==> src/rtl/hazard_ctrl_unit_if.sv <==
// Hazard controller bundle: register tags and write enables in, pipeline stall/flush/forward controls out.
// Latency: none, a plain wire bundle.
// Backpressure: none; the stall outputs carried here are themselves the backpressure into the pipeline.
interface hazard_ctrl_unit_if #(
   parameter int REG_AW = 5,
   parameter int CNT_W  = 16
);
   logic [REG_AW-1:0] Rs1D, Rs2D, Rs1E, Rs2E, RdE, RdM, RdW;
   logic              RegWriteE, RegWriteM, RegWriteW;
   logic              ResultSrcE0, PCSrcE, MduStartE, ClrCnt;
   logic              StallF, StallD, StallE;
   logic              FlushD, FlushE, FlushM;
   logic [1:0]        ForwardAE, ForwardBE;
   logic              MduBusy;
   logic [CNT_W-1:0]  StallCnt, FlushCnt;

   // Datapath side: drives register tags and control, receives hazard controls.
   modport master (
      output Rs1D, Rs2D, Rs1E, Rs2E, RdE, RdM, RdW,
      output RegWriteE, RegWriteM, RegWriteW,
      output ResultSrcE0, PCSrcE, MduStartE, ClrCnt,
      input  StallF, StallD, StallE, FlushD, FlushE, FlushM,
      input  ForwardAE, ForwardBE, MduBusy, StallCnt, FlushCnt
   );

   // Hazard unit side.
   modport slave (
      input  Rs1D, Rs2D, Rs1E, Rs2E, RdE, RdM, RdW,
      input  RegWriteE, RegWriteM, RegWriteW,
      input  ResultSrcE0, PCSrcE, MduStartE, ClrCnt,
      output StallF, StallD, StallE, FlushD, FlushE, FlushM,
      output ForwardAE, ForwardBE, MduBusy, StallCnt, FlushCnt
   );
endinterface

==> src/rtl/hazard_ctrl_unit.sv <==
// Pipeline hazard controller: forwarding selects, load-use/RAW interlock, MDU hold FSM, branch flush, perf counters.
// Latency: stall/flush/forward controls are combinational; counters and MDU state update on the next clk edge.
// Backpressure: generates it (StallF/StallD/StallE); accepts none.
module hazard_ctrl_unit #(
   parameter int REG_AW  = 5,
   parameter int FWD_EN  = 1,
   parameter int MDU_LAT = 4,
   parameter int CNT_W   = 16
) (
   input  logic              clk,
   input  logic              rst_n,
   hazard_ctrl_unit_if.slave hz
);
   // Down-counter only needs to hold MDU_LAT-2.
   localparam int             MCW      = (MDU_LAT > 2) ? $clog2(MDU_LAT) : 1;
   localparam bit             MDU_EN   = (MDU_LAT >= 2);
   localparam logic [MCW-1:0] MDU_LOAD = MDU_EN ? MCW'(MDU_LAT - 2) : '0;

   typedef enum logic {IDLE, BUSY} mdu_state_e;

   mdu_state_e       state_q, state_d;
   logic [MCW-1:0]   cnt_q, cnt_d;
   logic [CNT_W-1:0] stall_cnt_q, stall_cnt_d;
   logic [CNT_W-1:0] flush_cnt_q, flush_cnt_d;
   logic             mdu_stall, raw_stall, stall_f;
   logic             dep_e, dep_m;
   logic [1:0]       fwd_a, fwd_b;

   // Operand select for one E-stage source: newest producer (M) beats older (W); x0 is never forwarded.
   function automatic logic [1:0] fwd_sel(input logic [REG_AW-1:0] rs,
                                          input logic [REG_AW-1:0] rd_m, input logic we_m,
                                          input logic [REG_AW-1:0] rd_w, input logic we_w);
      if (rs != '0 && rs == rd_m && we_m) return 2'b10;
      if (rs != '0 && rs == rd_w && we_w) return 2'b01;
      return 2'b00;
   endfunction

   // True when the instruction in D reads a register that a later stage is about to write.
   function automatic logic dep(input logic [REG_AW-1:0] rd, input logic we,
                                input logic [REG_AW-1:0] rs1, input logic [REG_AW-1:0] rs2);
      return (rd != '0) && we && (rs1 == rd || rs2 == rd);
   endfunction

   // Forwarding selects and RAW interlock; without forwarding every pending write to a D source interlocks.
   always_comb begin
      fwd_a     = 2'b00;
      fwd_b     = 2'b00;
      dep_e     = dep(hz.RdE, hz.RegWriteE, hz.Rs1D, hz.Rs2D);
      dep_m     = dep(hz.RdM, hz.RegWriteM, hz.Rs1D, hz.Rs2D);
      raw_stall = dep_e | dep_m;
      if (FWD_EN != 0) begin
         fwd_a     = fwd_sel(hz.Rs1E, hz.RdM, hz.RegWriteM, hz.RdW, hz.RegWriteW);
         fwd_b     = fwd_sel(hz.Rs2E, hz.RdM, hz.RegWriteM, hz.RdW, hz.RegWriteW);
         raw_stall = hz.ResultSrcE0 & dep_e;
      end
   end

   // MDU hold sequencing: first cycle stalls from IDLE, BUSY counts down, counter==0 is the release cycle.
   always_comb begin
      state_d   = state_q;
      cnt_d     = cnt_q;
      mdu_stall = 1'b0;
      case (state_q)
         IDLE: begin
            if (MDU_EN && hz.MduStartE && !hz.PCSrcE) begin
               mdu_stall = 1'b1;
               cnt_d     = MDU_LOAD;
               state_d   = BUSY;
            end
         end
         BUSY: begin
            if (cnt_q != '0) begin
               mdu_stall = 1'b1;
               cnt_d     = cnt_q - MCW'(1);
            end else begin
               state_d = IDLE;
            end
         end
         default: state_d = IDLE;
      endcase
      // A redirect while the MDU holds E kills the MDU instruction; the sequence is abandoned.
      if (hz.PCSrcE && state_q == BUSY) begin
         state_d = IDLE;
         cnt_d   = '0;
      end
   end

   assign stall_f = raw_stall | mdu_stall;

   // Saturating performance counters; clear beats increment.
   always_comb begin
      stall_cnt_d = stall_cnt_q;
      flush_cnt_d = flush_cnt_q;
      if (hz.ClrCnt) begin
         stall_cnt_d = '0;
         flush_cnt_d = '0;
      end else begin
         if (stall_f && stall_cnt_q != '1) stall_cnt_d = stall_cnt_q + CNT_W'(1);
         if (hz.PCSrcE && flush_cnt_q != '1) flush_cnt_d = flush_cnt_q + CNT_W'(1);
      end
   end

   // State and counter registers.
   always_ff @(posedge clk or negedge rst_n) begin
      if (!rst_n) begin
         state_q     <= IDLE;
         cnt_q       <= '0;
         stall_cnt_q <= '0;
         flush_cnt_q <= '0;
      end else begin
         state_q     <= state_d;
         cnt_q       <= cnt_d;
         stall_cnt_q <= stall_cnt_d;
         flush_cnt_q <= flush_cnt_d;
      end
   end

   // E is held (not flushed) while the MDU works; a bubble goes into M behind it.
   assign hz.StallF    = stall_f;
   assign hz.StallD    = stall_f;
   assign hz.StallE    = mdu_stall;
   assign hz.FlushM    = mdu_stall;
   assign hz.FlushD    = hz.PCSrcE;
   assign hz.FlushE    = (raw_stall & ~mdu_stall) | hz.PCSrcE;
   assign hz.ForwardAE = fwd_a;
   assign hz.ForwardBE = fwd_b;
   assign hz.MduBusy   = mdu_stall;
   assign hz.StallCnt  = stall_cnt_q;
   assign hz.FlushCnt  = flush_cnt_q;
endmodule

==> src/flat_wrapper.sv <==
// flat-port wrapper written by rule: the top's interface ports become plain ports
module hazard_ctrl_unit_flat 
#(
   parameter int REG_AW  = 5,
   parameter int FWD_EN  = 1,
   parameter int MDU_LAT = 4,
   parameter int CNT_W   = 16
)
  (clk, rst_n, hz_Rs1D, hz_Rs2D, hz_Rs1E, hz_Rs2E, hz_RdE, hz_RdM, hz_RdW, hz_RegWriteE, hz_RegWriteM, hz_RegWriteW, hz_ResultSrcE0, hz_PCSrcE, hz_MduStartE, hz_ClrCnt, hz_StallF, hz_StallD, hz_StallE, hz_FlushD, hz_FlushE, hz_FlushM, hz_ForwardAE, hz_ForwardBE, hz_MduBusy, hz_StallCnt, hz_FlushCnt);
  hazard_ctrl_unit_if #(.REG_AW(REG_AW), .CNT_W(CNT_W)) hz_i ();
  input  logic clk;
  input  logic rst_n;
  input wire logic [$bits(hz_i.Rs1D)-1:0] hz_Rs1D;
  input wire logic [$bits(hz_i.Rs2D)-1:0] hz_Rs2D;
  input wire logic [$bits(hz_i.Rs1E)-1:0] hz_Rs1E;
  input wire logic [$bits(hz_i.Rs2E)-1:0] hz_Rs2E;
  input wire logic [$bits(hz_i.RdE)-1:0] hz_RdE;
  input wire logic [$bits(hz_i.RdM)-1:0] hz_RdM;
  input wire logic [$bits(hz_i.RdW)-1:0] hz_RdW;
  input wire logic [$bits(hz_i.RegWriteE)-1:0] hz_RegWriteE;
  input wire logic [$bits(hz_i.RegWriteM)-1:0] hz_RegWriteM;
  input wire logic [$bits(hz_i.RegWriteW)-1:0] hz_RegWriteW;
  input wire logic [$bits(hz_i.ResultSrcE0)-1:0] hz_ResultSrcE0;
  input wire logic [$bits(hz_i.PCSrcE)-1:0] hz_PCSrcE;
  input wire logic [$bits(hz_i.MduStartE)-1:0] hz_MduStartE;
  input wire logic [$bits(hz_i.ClrCnt)-1:0] hz_ClrCnt;
  output wire logic [$bits(hz_i.StallF)-1:0] hz_StallF;
  output wire logic [$bits(hz_i.StallD)-1:0] hz_StallD;
  output wire logic [$bits(hz_i.StallE)-1:0] hz_StallE;
  output wire logic [$bits(hz_i.FlushD)-1:0] hz_FlushD;
  output wire logic [$bits(hz_i.FlushE)-1:0] hz_FlushE;
  output wire logic [$bits(hz_i.FlushM)-1:0] hz_FlushM;
  output wire logic [$bits(hz_i.ForwardAE)-1:0] hz_ForwardAE;
  output wire logic [$bits(hz_i.ForwardBE)-1:0] hz_ForwardBE;
  output wire logic [$bits(hz_i.MduBusy)-1:0] hz_MduBusy;
  output wire logic [$bits(hz_i.StallCnt)-1:0] hz_StallCnt;
  output wire logic [$bits(hz_i.FlushCnt)-1:0] hz_FlushCnt;
  assign hz_i.Rs1D = hz_Rs1D;
  assign hz_i.Rs2D = hz_Rs2D;
  assign hz_i.Rs1E = hz_Rs1E;
  assign hz_i.Rs2E = hz_Rs2E;
  assign hz_i.RdE = hz_RdE;
  assign hz_i.RdM = hz_RdM;
  assign hz_i.RdW = hz_RdW;
  assign hz_i.RegWriteE = hz_RegWriteE;
  assign hz_i.RegWriteM = hz_RegWriteM;
  assign hz_i.RegWriteW = hz_RegWriteW;
  assign hz_i.ResultSrcE0 = hz_ResultSrcE0;
  assign hz_i.PCSrcE = hz_PCSrcE;
  assign hz_i.MduStartE = hz_MduStartE;
  assign hz_i.ClrCnt = hz_ClrCnt;
  assign hz_StallF = hz_i.StallF;
  assign hz_StallD = hz_i.StallD;
  assign hz_StallE = hz_i.StallE;
  assign hz_FlushD = hz_i.FlushD;
  assign hz_FlushE = hz_i.FlushE;
  assign hz_FlushM = hz_i.FlushM;
  assign hz_ForwardAE = hz_i.ForwardAE;
  assign hz_ForwardBE = hz_i.ForwardBE;
  assign hz_MduBusy = hz_i.MduBusy;
  assign hz_StallCnt = hz_i.StallCnt;
  assign hz_FlushCnt = hz_i.FlushCnt;
  hazard_ctrl_unit #(.REG_AW(REG_AW), .FWD_EN(FWD_EN), .MDU_LAT(MDU_LAT), .CNT_W(CNT_W)) u_core (.clk(clk), .rst_n(rst_n), .hz(hz_i));
endmodule
==> config.mk <==
export PLATFORM = asap7
export DESIGN_NAME = hazard_ctrl_unit_flat
export DESIGN_NICKNAME = d
export VERILOG_FILES = /design/src/rtl/hazard_ctrl_unit_if.sv /design/src/rtl/hazard_ctrl_unit.sv /design/src/flat_wrapper.sv
export SDC_FILE = /design/constraint.sdc
export NUM_CORES = 1
export LEC_CHECK = 0
export BUFFER_PORTS_ARGS = -buffer_cell BUFx3_ASAP7_75t_R
export CORE_MARGIN = 1
export CORE_UTILIZATION = 25
export CORNER = BC
export CTS_CLUSTER_SIZE = 12
export DETAILED_ROUTE_END_ITERATION = 6
export GPL_TIMING_DRIVEN = 0
export HOLD_SLACK_MARGIN = 8.0
export PLACE_DENSITY = 0.43
export SYNTH_ARGS = -nofsm -noshare
export SYNTH_HDL_FRONTEND = slang
export SYNTH_SLANG_ARGS = --single-unit
==> constraint.sdc <==
# times in ps, capacitances in fF
create_clock -name clk -period 400 [get_ports clk]
set_input_delay 100 -clock clk [delete_from_list [all_inputs] [get_ports clk]]
set_output_delay 100 -clock clk [all_outputs]
set_load 1 [all_outputs]
==> impl_metrics.csv, run 1 <==
group,metric,value,unit
sta,fmax,2860,MHz
global_route,grt_use_total,5.30,%
sta,hold_violations,0,
drt,firstDrtPassIters,2,
sta,finalClockSkew,2.45,ps
setup_path,r2r_end,"u_core.hz.FlushCnt[6]",
place,place_congestion,0.543,
clock_network,numClockSinks,35,
clock_network,cts_made_buffers,5,
flow_run,maxCapViolations,0,
run_status,status,"finished clean",
logic_synthesis,yosysWarnings,1,
place,io_buffer_count,86,
global_route,grt_remaining_overflow,0,
finish,antenna_cells,0,
place,dp_cells,467,
clock_network,clk_pin_slew,17,ps
logic_synthesis,ys_ff_latch,35,
die,core_area,137,um^2
finish,final_nets,432,
global_route,grt_pass1_wl,1.32,mm
drt,vias_per_cell,5.92,
finish,drive_gt1_share,43.4,%
die,io_pins,87,
clock_network,clockBufferDepth,2,
logic_synthesis,synth.cell_area,35.3,um^2
die,rows,43,
sta,fin_ws,50.6,ps
finish,final_cells,475,
drt,routed_wl,828,um
setup_path,cp-start-kind,"input port",
place,place_area,46.8,um^2
global_route,grt_max_degree,36,
finish,layout_common_cells,"86 x BUFx3, 43 x INVx1, 35 x DFFASRHQNx1, 35 x TIEHIx1, 25 x XNOR2x2",
min_path,hold_path.class,"flip-flop to flip-flop",
drt,drc,0,
setup_path,critPathCaptureType,"primary output",
sta,tightestPinTransition,90.4,ps
logic_synthesis,synth_cells,261,
clock_network,cts_hold_buf,0,
setup_path,path_class,"input port to primary output",
logic_synthesis,avgSynthCellArea,0.135,um^2
sta,fin_hold_ws,43.6,ps
sta,rsz0062_at_grt,"false",
sta,min_period,349,ps
drt,vias,2810,
global_route,grt_pass1_vias,2795,
drt,detail-route-antenna-nets,0,
sta,drv_slew,0,
setup_path,cp.arrival,249,ps
clock_network,clock-root-buffer,"BUFx4",
logic_synthesis,ys_seq_area_share,37.6,%
setup_path,ff2ff_setup_slack,168,ps
min_path,worst_hold_path.num_cells,1,
min_path,hold-path-endpoint,"u_core.hz.StallCnt[15]",
sta,setup-tns-final,0,ps
finish,fillerInstances,719,
finish,stdcell_area,47.5,um^2
die,chipHeight,13.9,um
place,pre_cts_slack,49.2,ps
setup_path,reg2regPathDepth,7,
place,hpwl,657,um
min_path,min_from,"u_core.hz.StallCnt[15]",
clock_network,clk_latency,42,ps
die,die_area,193,um^2
sta,final.period_utilization,87.4,%
logic_synthesis,yosys.cell_types.count,30,
finish,final_common_cell,"BUFx3",
clock_network,cts_tree,"done",
setup_path,crit_required,300,ps
drt,wl_per_cell,1.74,um
pwr,leakagePower,26.2,nW
setup_path,crit_fanout,5,
sta,setup_viol,0,
setup_path,timing.rr.start,"u_core.hz.FlushCnt[0]",
pwr,vdd_drop_max,0.00191,V
clock_network,cts-resized-gates,0,
finish,area_growth,34.7,%
pwr,pwr_density_cell,6930,nW/um^2
die,start_util,25.7,%
die,die_x,13.9,um
drt,first_iter_violations,34,
clock_network,htreeDepth,2,
clock_network,post-cts-setup-buffers,0,
sta,maxSlewHeadroom,71.8,%
[critical path: stages]
cell and delay [ps]:
BUFx3 12, XOR2x2 19, OR5x1 34, AO21x1 20, OA21x2 20, INVx1 14, BUFx2 16, BUFx3 12
[logic make-up after synthesis]
logic type                count (synthesis)  share of synthesized area, %
and+or+nand+nor                         116                          31.8
buffers and inverters                    54                          7.81
xor gates and xnor gates                 35                          15.9
AOI/OAI and AO/OA                        20                          6.77
other                                     1                         0.124
DFF                                      35                          37.6
[sequential cells by signal, indices dropped and copies added, names as in the netlist]
signal,count
u_core.hz.FlushCnt,16
u_core.cnt_q,2
u_core.state_q,1
u_core.hz.StallCnt,16
[area by class of cell]
cell class | instances | area [um^2] | area share [%]
clock buffers | 6 | 0.583 | 1.23
repair buffers | 86 | 7.52 | 15.8
flip-flops and latches | 35 | 13.3 | 27.9
tie cells | 35 | 1.53 | 3.22
clock inverters | 2 | 0.146 | 0.307
plain buffers | 11 | 0.875 | 1.84
well taps | 86 | 2.51 | 5.27
multi-input cells | 171 | 19.2 | 40.4
inverters | 43 | 1.88 | 3.96
[routing by layer]
layer,wire (um),vias up,share of wire [%],track usage [%]
M7,0,-,0,0
M6,0,0,0,0
M5,50,0,6.0,2.33
M4,58,54,7.0,1.76
M3,370,154,45,9.71
M2,349,1501,42,12.3
M1,-,1101,-,-
[synthesized netlist by cell type]
cell type    count  area (um^2)
AND2x2           5        0.437
AND3x1          16         1.40
AND3x2           9        0.919
AND4x1           8        0.816
AND5x1           2        0.233
AO21x1           3        0.262
AO31x2           1        0.233
AO32x1           2        0.233
AOI21x1          2        0.233
AOI221x1         1        0.204
BUFx2           10        0.729
BUFx6f           1        0.146
DFFASRHQNx1     35         13.3
INVx1           43         1.88
NAND2x1         18         1.57
NAND3x1          1        0.160
NOR2x1           4        0.350
NOR3x1           2        0.321
OA211x2          1        0.117
OA21x2           4        0.408
OAI21x1          6        0.700
OR2x2            9        0.787
OR3x1           13         1.14
OR4x1           21         2.14
OR4x2            1        0.117
OR5x1            7        0.816
TIEHIx1          1       0.0437
XNOR2x2         25         4.01
XOR2x1           1        0.175
XOR2x2           9         1.44
[worst max path at each step]
stage,startpoint,to,slack (ps)
after global routing,hz_RdE[1],hz_StallF,43
final,hz_RdE[1],hz_StallF,51
after floorplan,hz_Rs1D[1],hz_StallF,84
after global placement,hz_RdE[1],hz_StallF,49
after CTS,hz_RdE[4],hz_StallF,49
after detailed placement,hz_RdE[4],hz_StallF,49
[per-stage QoR]
stage | utilization [%] | total power [mW]
5_1_grt | 34.6 | 0.345
6_report | 34.6 | 0.330
2_1_floorplan | - | 0.196
4_1_cts | 34.6 | 0.334
3_5_place_dp | 34.1 | 0.250
3_3_place_gp | 34.1 | 0.250
[power by group]
part | leakage, nW | switching [mW] | internal, mW | total (mW)
sequential | 3.54 | 0.00948 | 0.0897 | 0.0992
clock | 0.522 | 0.0481 | 0.0358 | 0.0839
combinational | 22.2 | 0.0681 | 0.0783 | 0.146
total | 26.2 | 0.126 | 0.204 | 0.330
Power figures use the tool's default switching activity.
==> inputs of run 2 (changes only) <==
ABC_AREA = 1   (was unset)
CORE_MARGIN = unset   (was 1)
PLACE_DENSITY = 0.42   (was 0.43)
RECOVER_POWER = 100   (was unset)
==> run 2 against run 1 <==
Compared with the run above: hold slack worse by 1.9 ps; first-iteration DRC count up 110%; clock-buffer cell count up 2; critical endpoint unchanged; clock power up 22%; synthesized cell count up 34%; highest routed layer unchanged.
==> impl_metrics.csv, run 2 <==
group,metric,value,unit
run_status,status,"finished clean",
finish,fillerInstances,963,
pwr,totalPowerFinal,0.431,mW
finish,multi_input_area,29.0,um^2
clock_network,htreeDepth,2,
sta,fin_ws,55.2,ps
min_path,hold_path.class,"flip-flop to flip-flop",
setup_path,critPathCaptureType,"primary output",
pwr,leakagePower,31.5,nW
pwr,power_frac_comb,50.2,%
logic_synthesis,synth_cells,349,
sta,rsz0062_at_grt,"false",
sta,setup_viol,0,
drt,drc,0,
setup_path,path_class,"input port to primary output",
clock_network,clock-root-buffer,"BUFx4",
logic_synthesis,synthMostInstantiatedCell,"INVx1",
sta,hold_violations,0,
die,die_x,15.6,um
finish,final_nets,518,
pwr,internal_power,0.244,mW
drt,firstDrtPassIters,4,
drt,wl_per_cell,1.79,um
sta,min_period,345,ps
logic_synthesis,ys_ff_latch,35,
setup_path,critPathMaxStageDelay,25,ps
clock_network,cts_hold_buf,0,
finish,layout_common_cells,"54 x BUFx2, 51 x INVx1, 44 x BUFx3",
setup_path,timing.rr.start,"u_core.hz.StallCnt[0]",
die,io_pins,87,
global_route,grt_remaining_overflow,0,
place,pre_cts_slack,55.9,ps
sta,maxSlewHeadroom,61.0,%
setup_path,r2r_end,"u_core.hz.StallCnt[6]",
setup_path,crit_required,300,ps
setup_path,crit_chain,"BUFx2 -> XOR2x2 -> NOR2x1 -> NAND2x1 -> NOR2x1 -> OAI21x1 -> NAND2x1 -> BUFx2 -> BUFx3",
global_route,grt_use_total,5.29,%
logic_synthesis,yosys.area.top_type_share,28.6,%
pwr,vdd_drop_max,0.00182,V
clock_network,cts_made_buffers,5,
place,place_congestion,0.542,
finish,drive_gt1_share,38.5,%
drt,wl_m2,420,um
place,io_buffer_count,84,
setup_path,reg2regPathDepth,10,
clock_network,clk_pin_slew,17,ps
sta,finalClockSkew,2.55,ps
logic_synthesis,synth_area_leaders,"DFFASRHQNx1 29%, XOR2x2 10%, NOR2x1 8.1%, NAND2x1 7.4%, OAI21x1 6.0%",
global_route,grt_max_degree,36,
place,hpwl,833,um
pwr,switching_share,43.4,%
pwr,clkPwrFrac,23.6,%
setup_path,ff2ff_setup_slack,111,ps
logic_synthesis,yosysWarnings,1,
logic_synthesis,synth_ff_type,"DFFASRHQNx1",
sta,drv_slew,0,
global_route,grt_pass1_vias,3381,
logic_synthesis,synth.cell_area,46.3,um^2
die,die_area,244,um^2
finish,antenna_cells,0,
setup_path,crit_fanout,5,
clock_network,clk_latency,42,ps
die,rows,50,
drt,vias_per_cell,5.70,
setup_path,cp.arrival,245,ps
flow_run,maxCapViolations,0,
pwr,pwr_density_cell,7460,nW/um^2
logic_synthesis,ys_top_cells_by_count,"46 x INVx1, 43 x NOR2x1, 39 x NAND2x1",
logic_synthesis,avgSynthCellArea,0.133,um^2
global_route,grt_pass1_wl,1.66,mm
finish,area_growth,24.8,%
setup_path,crit_end,"hz_StallF",
sta,fin_hold_ws,41.7,ps
finish,regArea,13.3,um^2
clock_network,cts_tree,"done",
place,place_area,58.1,um^2
die,chipHeight,15.6,um
sta,tightestPinTransition,125,ps
logic_synthesis,yosys.cell_types.count,36,
pwr,p_seq_share,26.2,%
clock_network,post-cts-setup-buffers,0,
clock_network,clockBufferDepth,2,
die,core_area,183,um^2
clock_network,numClockSinks,35,
finish,final_common_cell,"BUFx2",
logic_synthesis,yosys.area.top_type,"DFFASRHQNx1",
drt,first_iter_violations,71,
setup_path,cp_slowest_cell,"XOR2x2",
drt,vias,3276,
drt,detail-route-antenna-nets,0,
drt,m4WireLength,61,um
sta,final.period_utilization,86.2,%
logic_synthesis,synthArstFlopShare,100,%
drt,routed_wl,1.03,mm
setup_path,critPathLaunch,"hz_RdE[4]",
drt,dr_wl_m3,484,um
pwr,power.switching,0.187,mW
clock_network,cts-resized-gates,0,
finish,stdcell_area,57.8,um^2
setup_path,cp-start-kind,"input port",
sta,fmax,2900,MHz
sta,setup-tns-final,0,ps
logic_synthesis,ys_seq_area_share,28.6,%
die,start_util,25.3,%
==> run 2: layout make-up <==
class / count / share of cell area (%)
buffer: 13 / 1.64
clock buffer: 8 / 1.61
inverter: 53 / 4.26
multi-input combinational: 247 / 50.2
sequential: 35 / 22.9
tap: 100 / 5.04
tie: 35 / 2.65
timing repair buffer: 84 / 11.7
==> run 2: power by group through the flow <==
stage	clock [mW]	sequential, mW	combinational (mW)
after floorplan	0	0.114	0.172
after global placement	0	0.115	0.237
after detailed placement	0	0.115	0.237
after CTS	0.105	0.113	0.237
after global routing	0.109	0.114	0.229
final	0.102	0.113	0.217
==> run 2: worst min-delay path by stage <==
| stage | end | start | cells past startpoint |
|---|---|---|---|
| after CTS | u_core.hz.FlushCnt[10] | u_core.hz.FlushCnt[10] | 1 |
| after detailed placement | u_core.hz.FlushCnt[10] | u_core.hz.FlushCnt[10] | 1 |
| after global routing | u_core.hz.FlushCnt[10] | u_core.hz.FlushCnt[10] | 1 |
| final | u_core.hz.FlushCnt[10] | u_core.hz.FlushCnt[10] | 1 |
| after floorplan | u_core.hz.FlushCnt[10] | u_core.hz.FlushCnt[10] | 1 |
| after global placement | u_core.hz.FlushCnt[9] | u_core.hz.FlushCnt[9] | 1 |
==> run 2: routing by layer <==
metal	GRT usage, %	up-vias	part of all wire (%)
M3	10.3	140	47
M4	1.87	63	5.9
M7	0	-	0
M6	0	0	0
M5	2.03	0	5.9
M2	11.7	1770	41
M1	-	1303	-
==> run 2: cell families (layout without fill, tap and decap cells) <==
group,Yosys count,count (layout),synth area share [%]
other,1,35,0.0944
buffers and inverters,66,158,7.99
AO/OA/AOI/OAI,62,62,15.3
XOR/XNOR,41,41,14.2
flip-flops,35,35,28.6
AND/OR/NAND/NOR,144,144,33.7
==> run 2: critical path: cells and delay by family <==
kind	cells	cell delay, ps
buf+inv	3	48
xor+xnor	1	25
compound gates	1	14
simple gates	4	56
==> run 2: through the flow <==
| stage | util [%] | instances |
|---|---|---|
| 3_5_place_dp | 31.7 | 567 |
| 5_1_grt | 31.6 | 575 |
| 3_3_place_gp | 31.7 | 567 |
| 4_1_cts | 32.2 | 575 |
| 6_report | 31.6 | 575 |
| 2_1_floorplan | - | 383 |
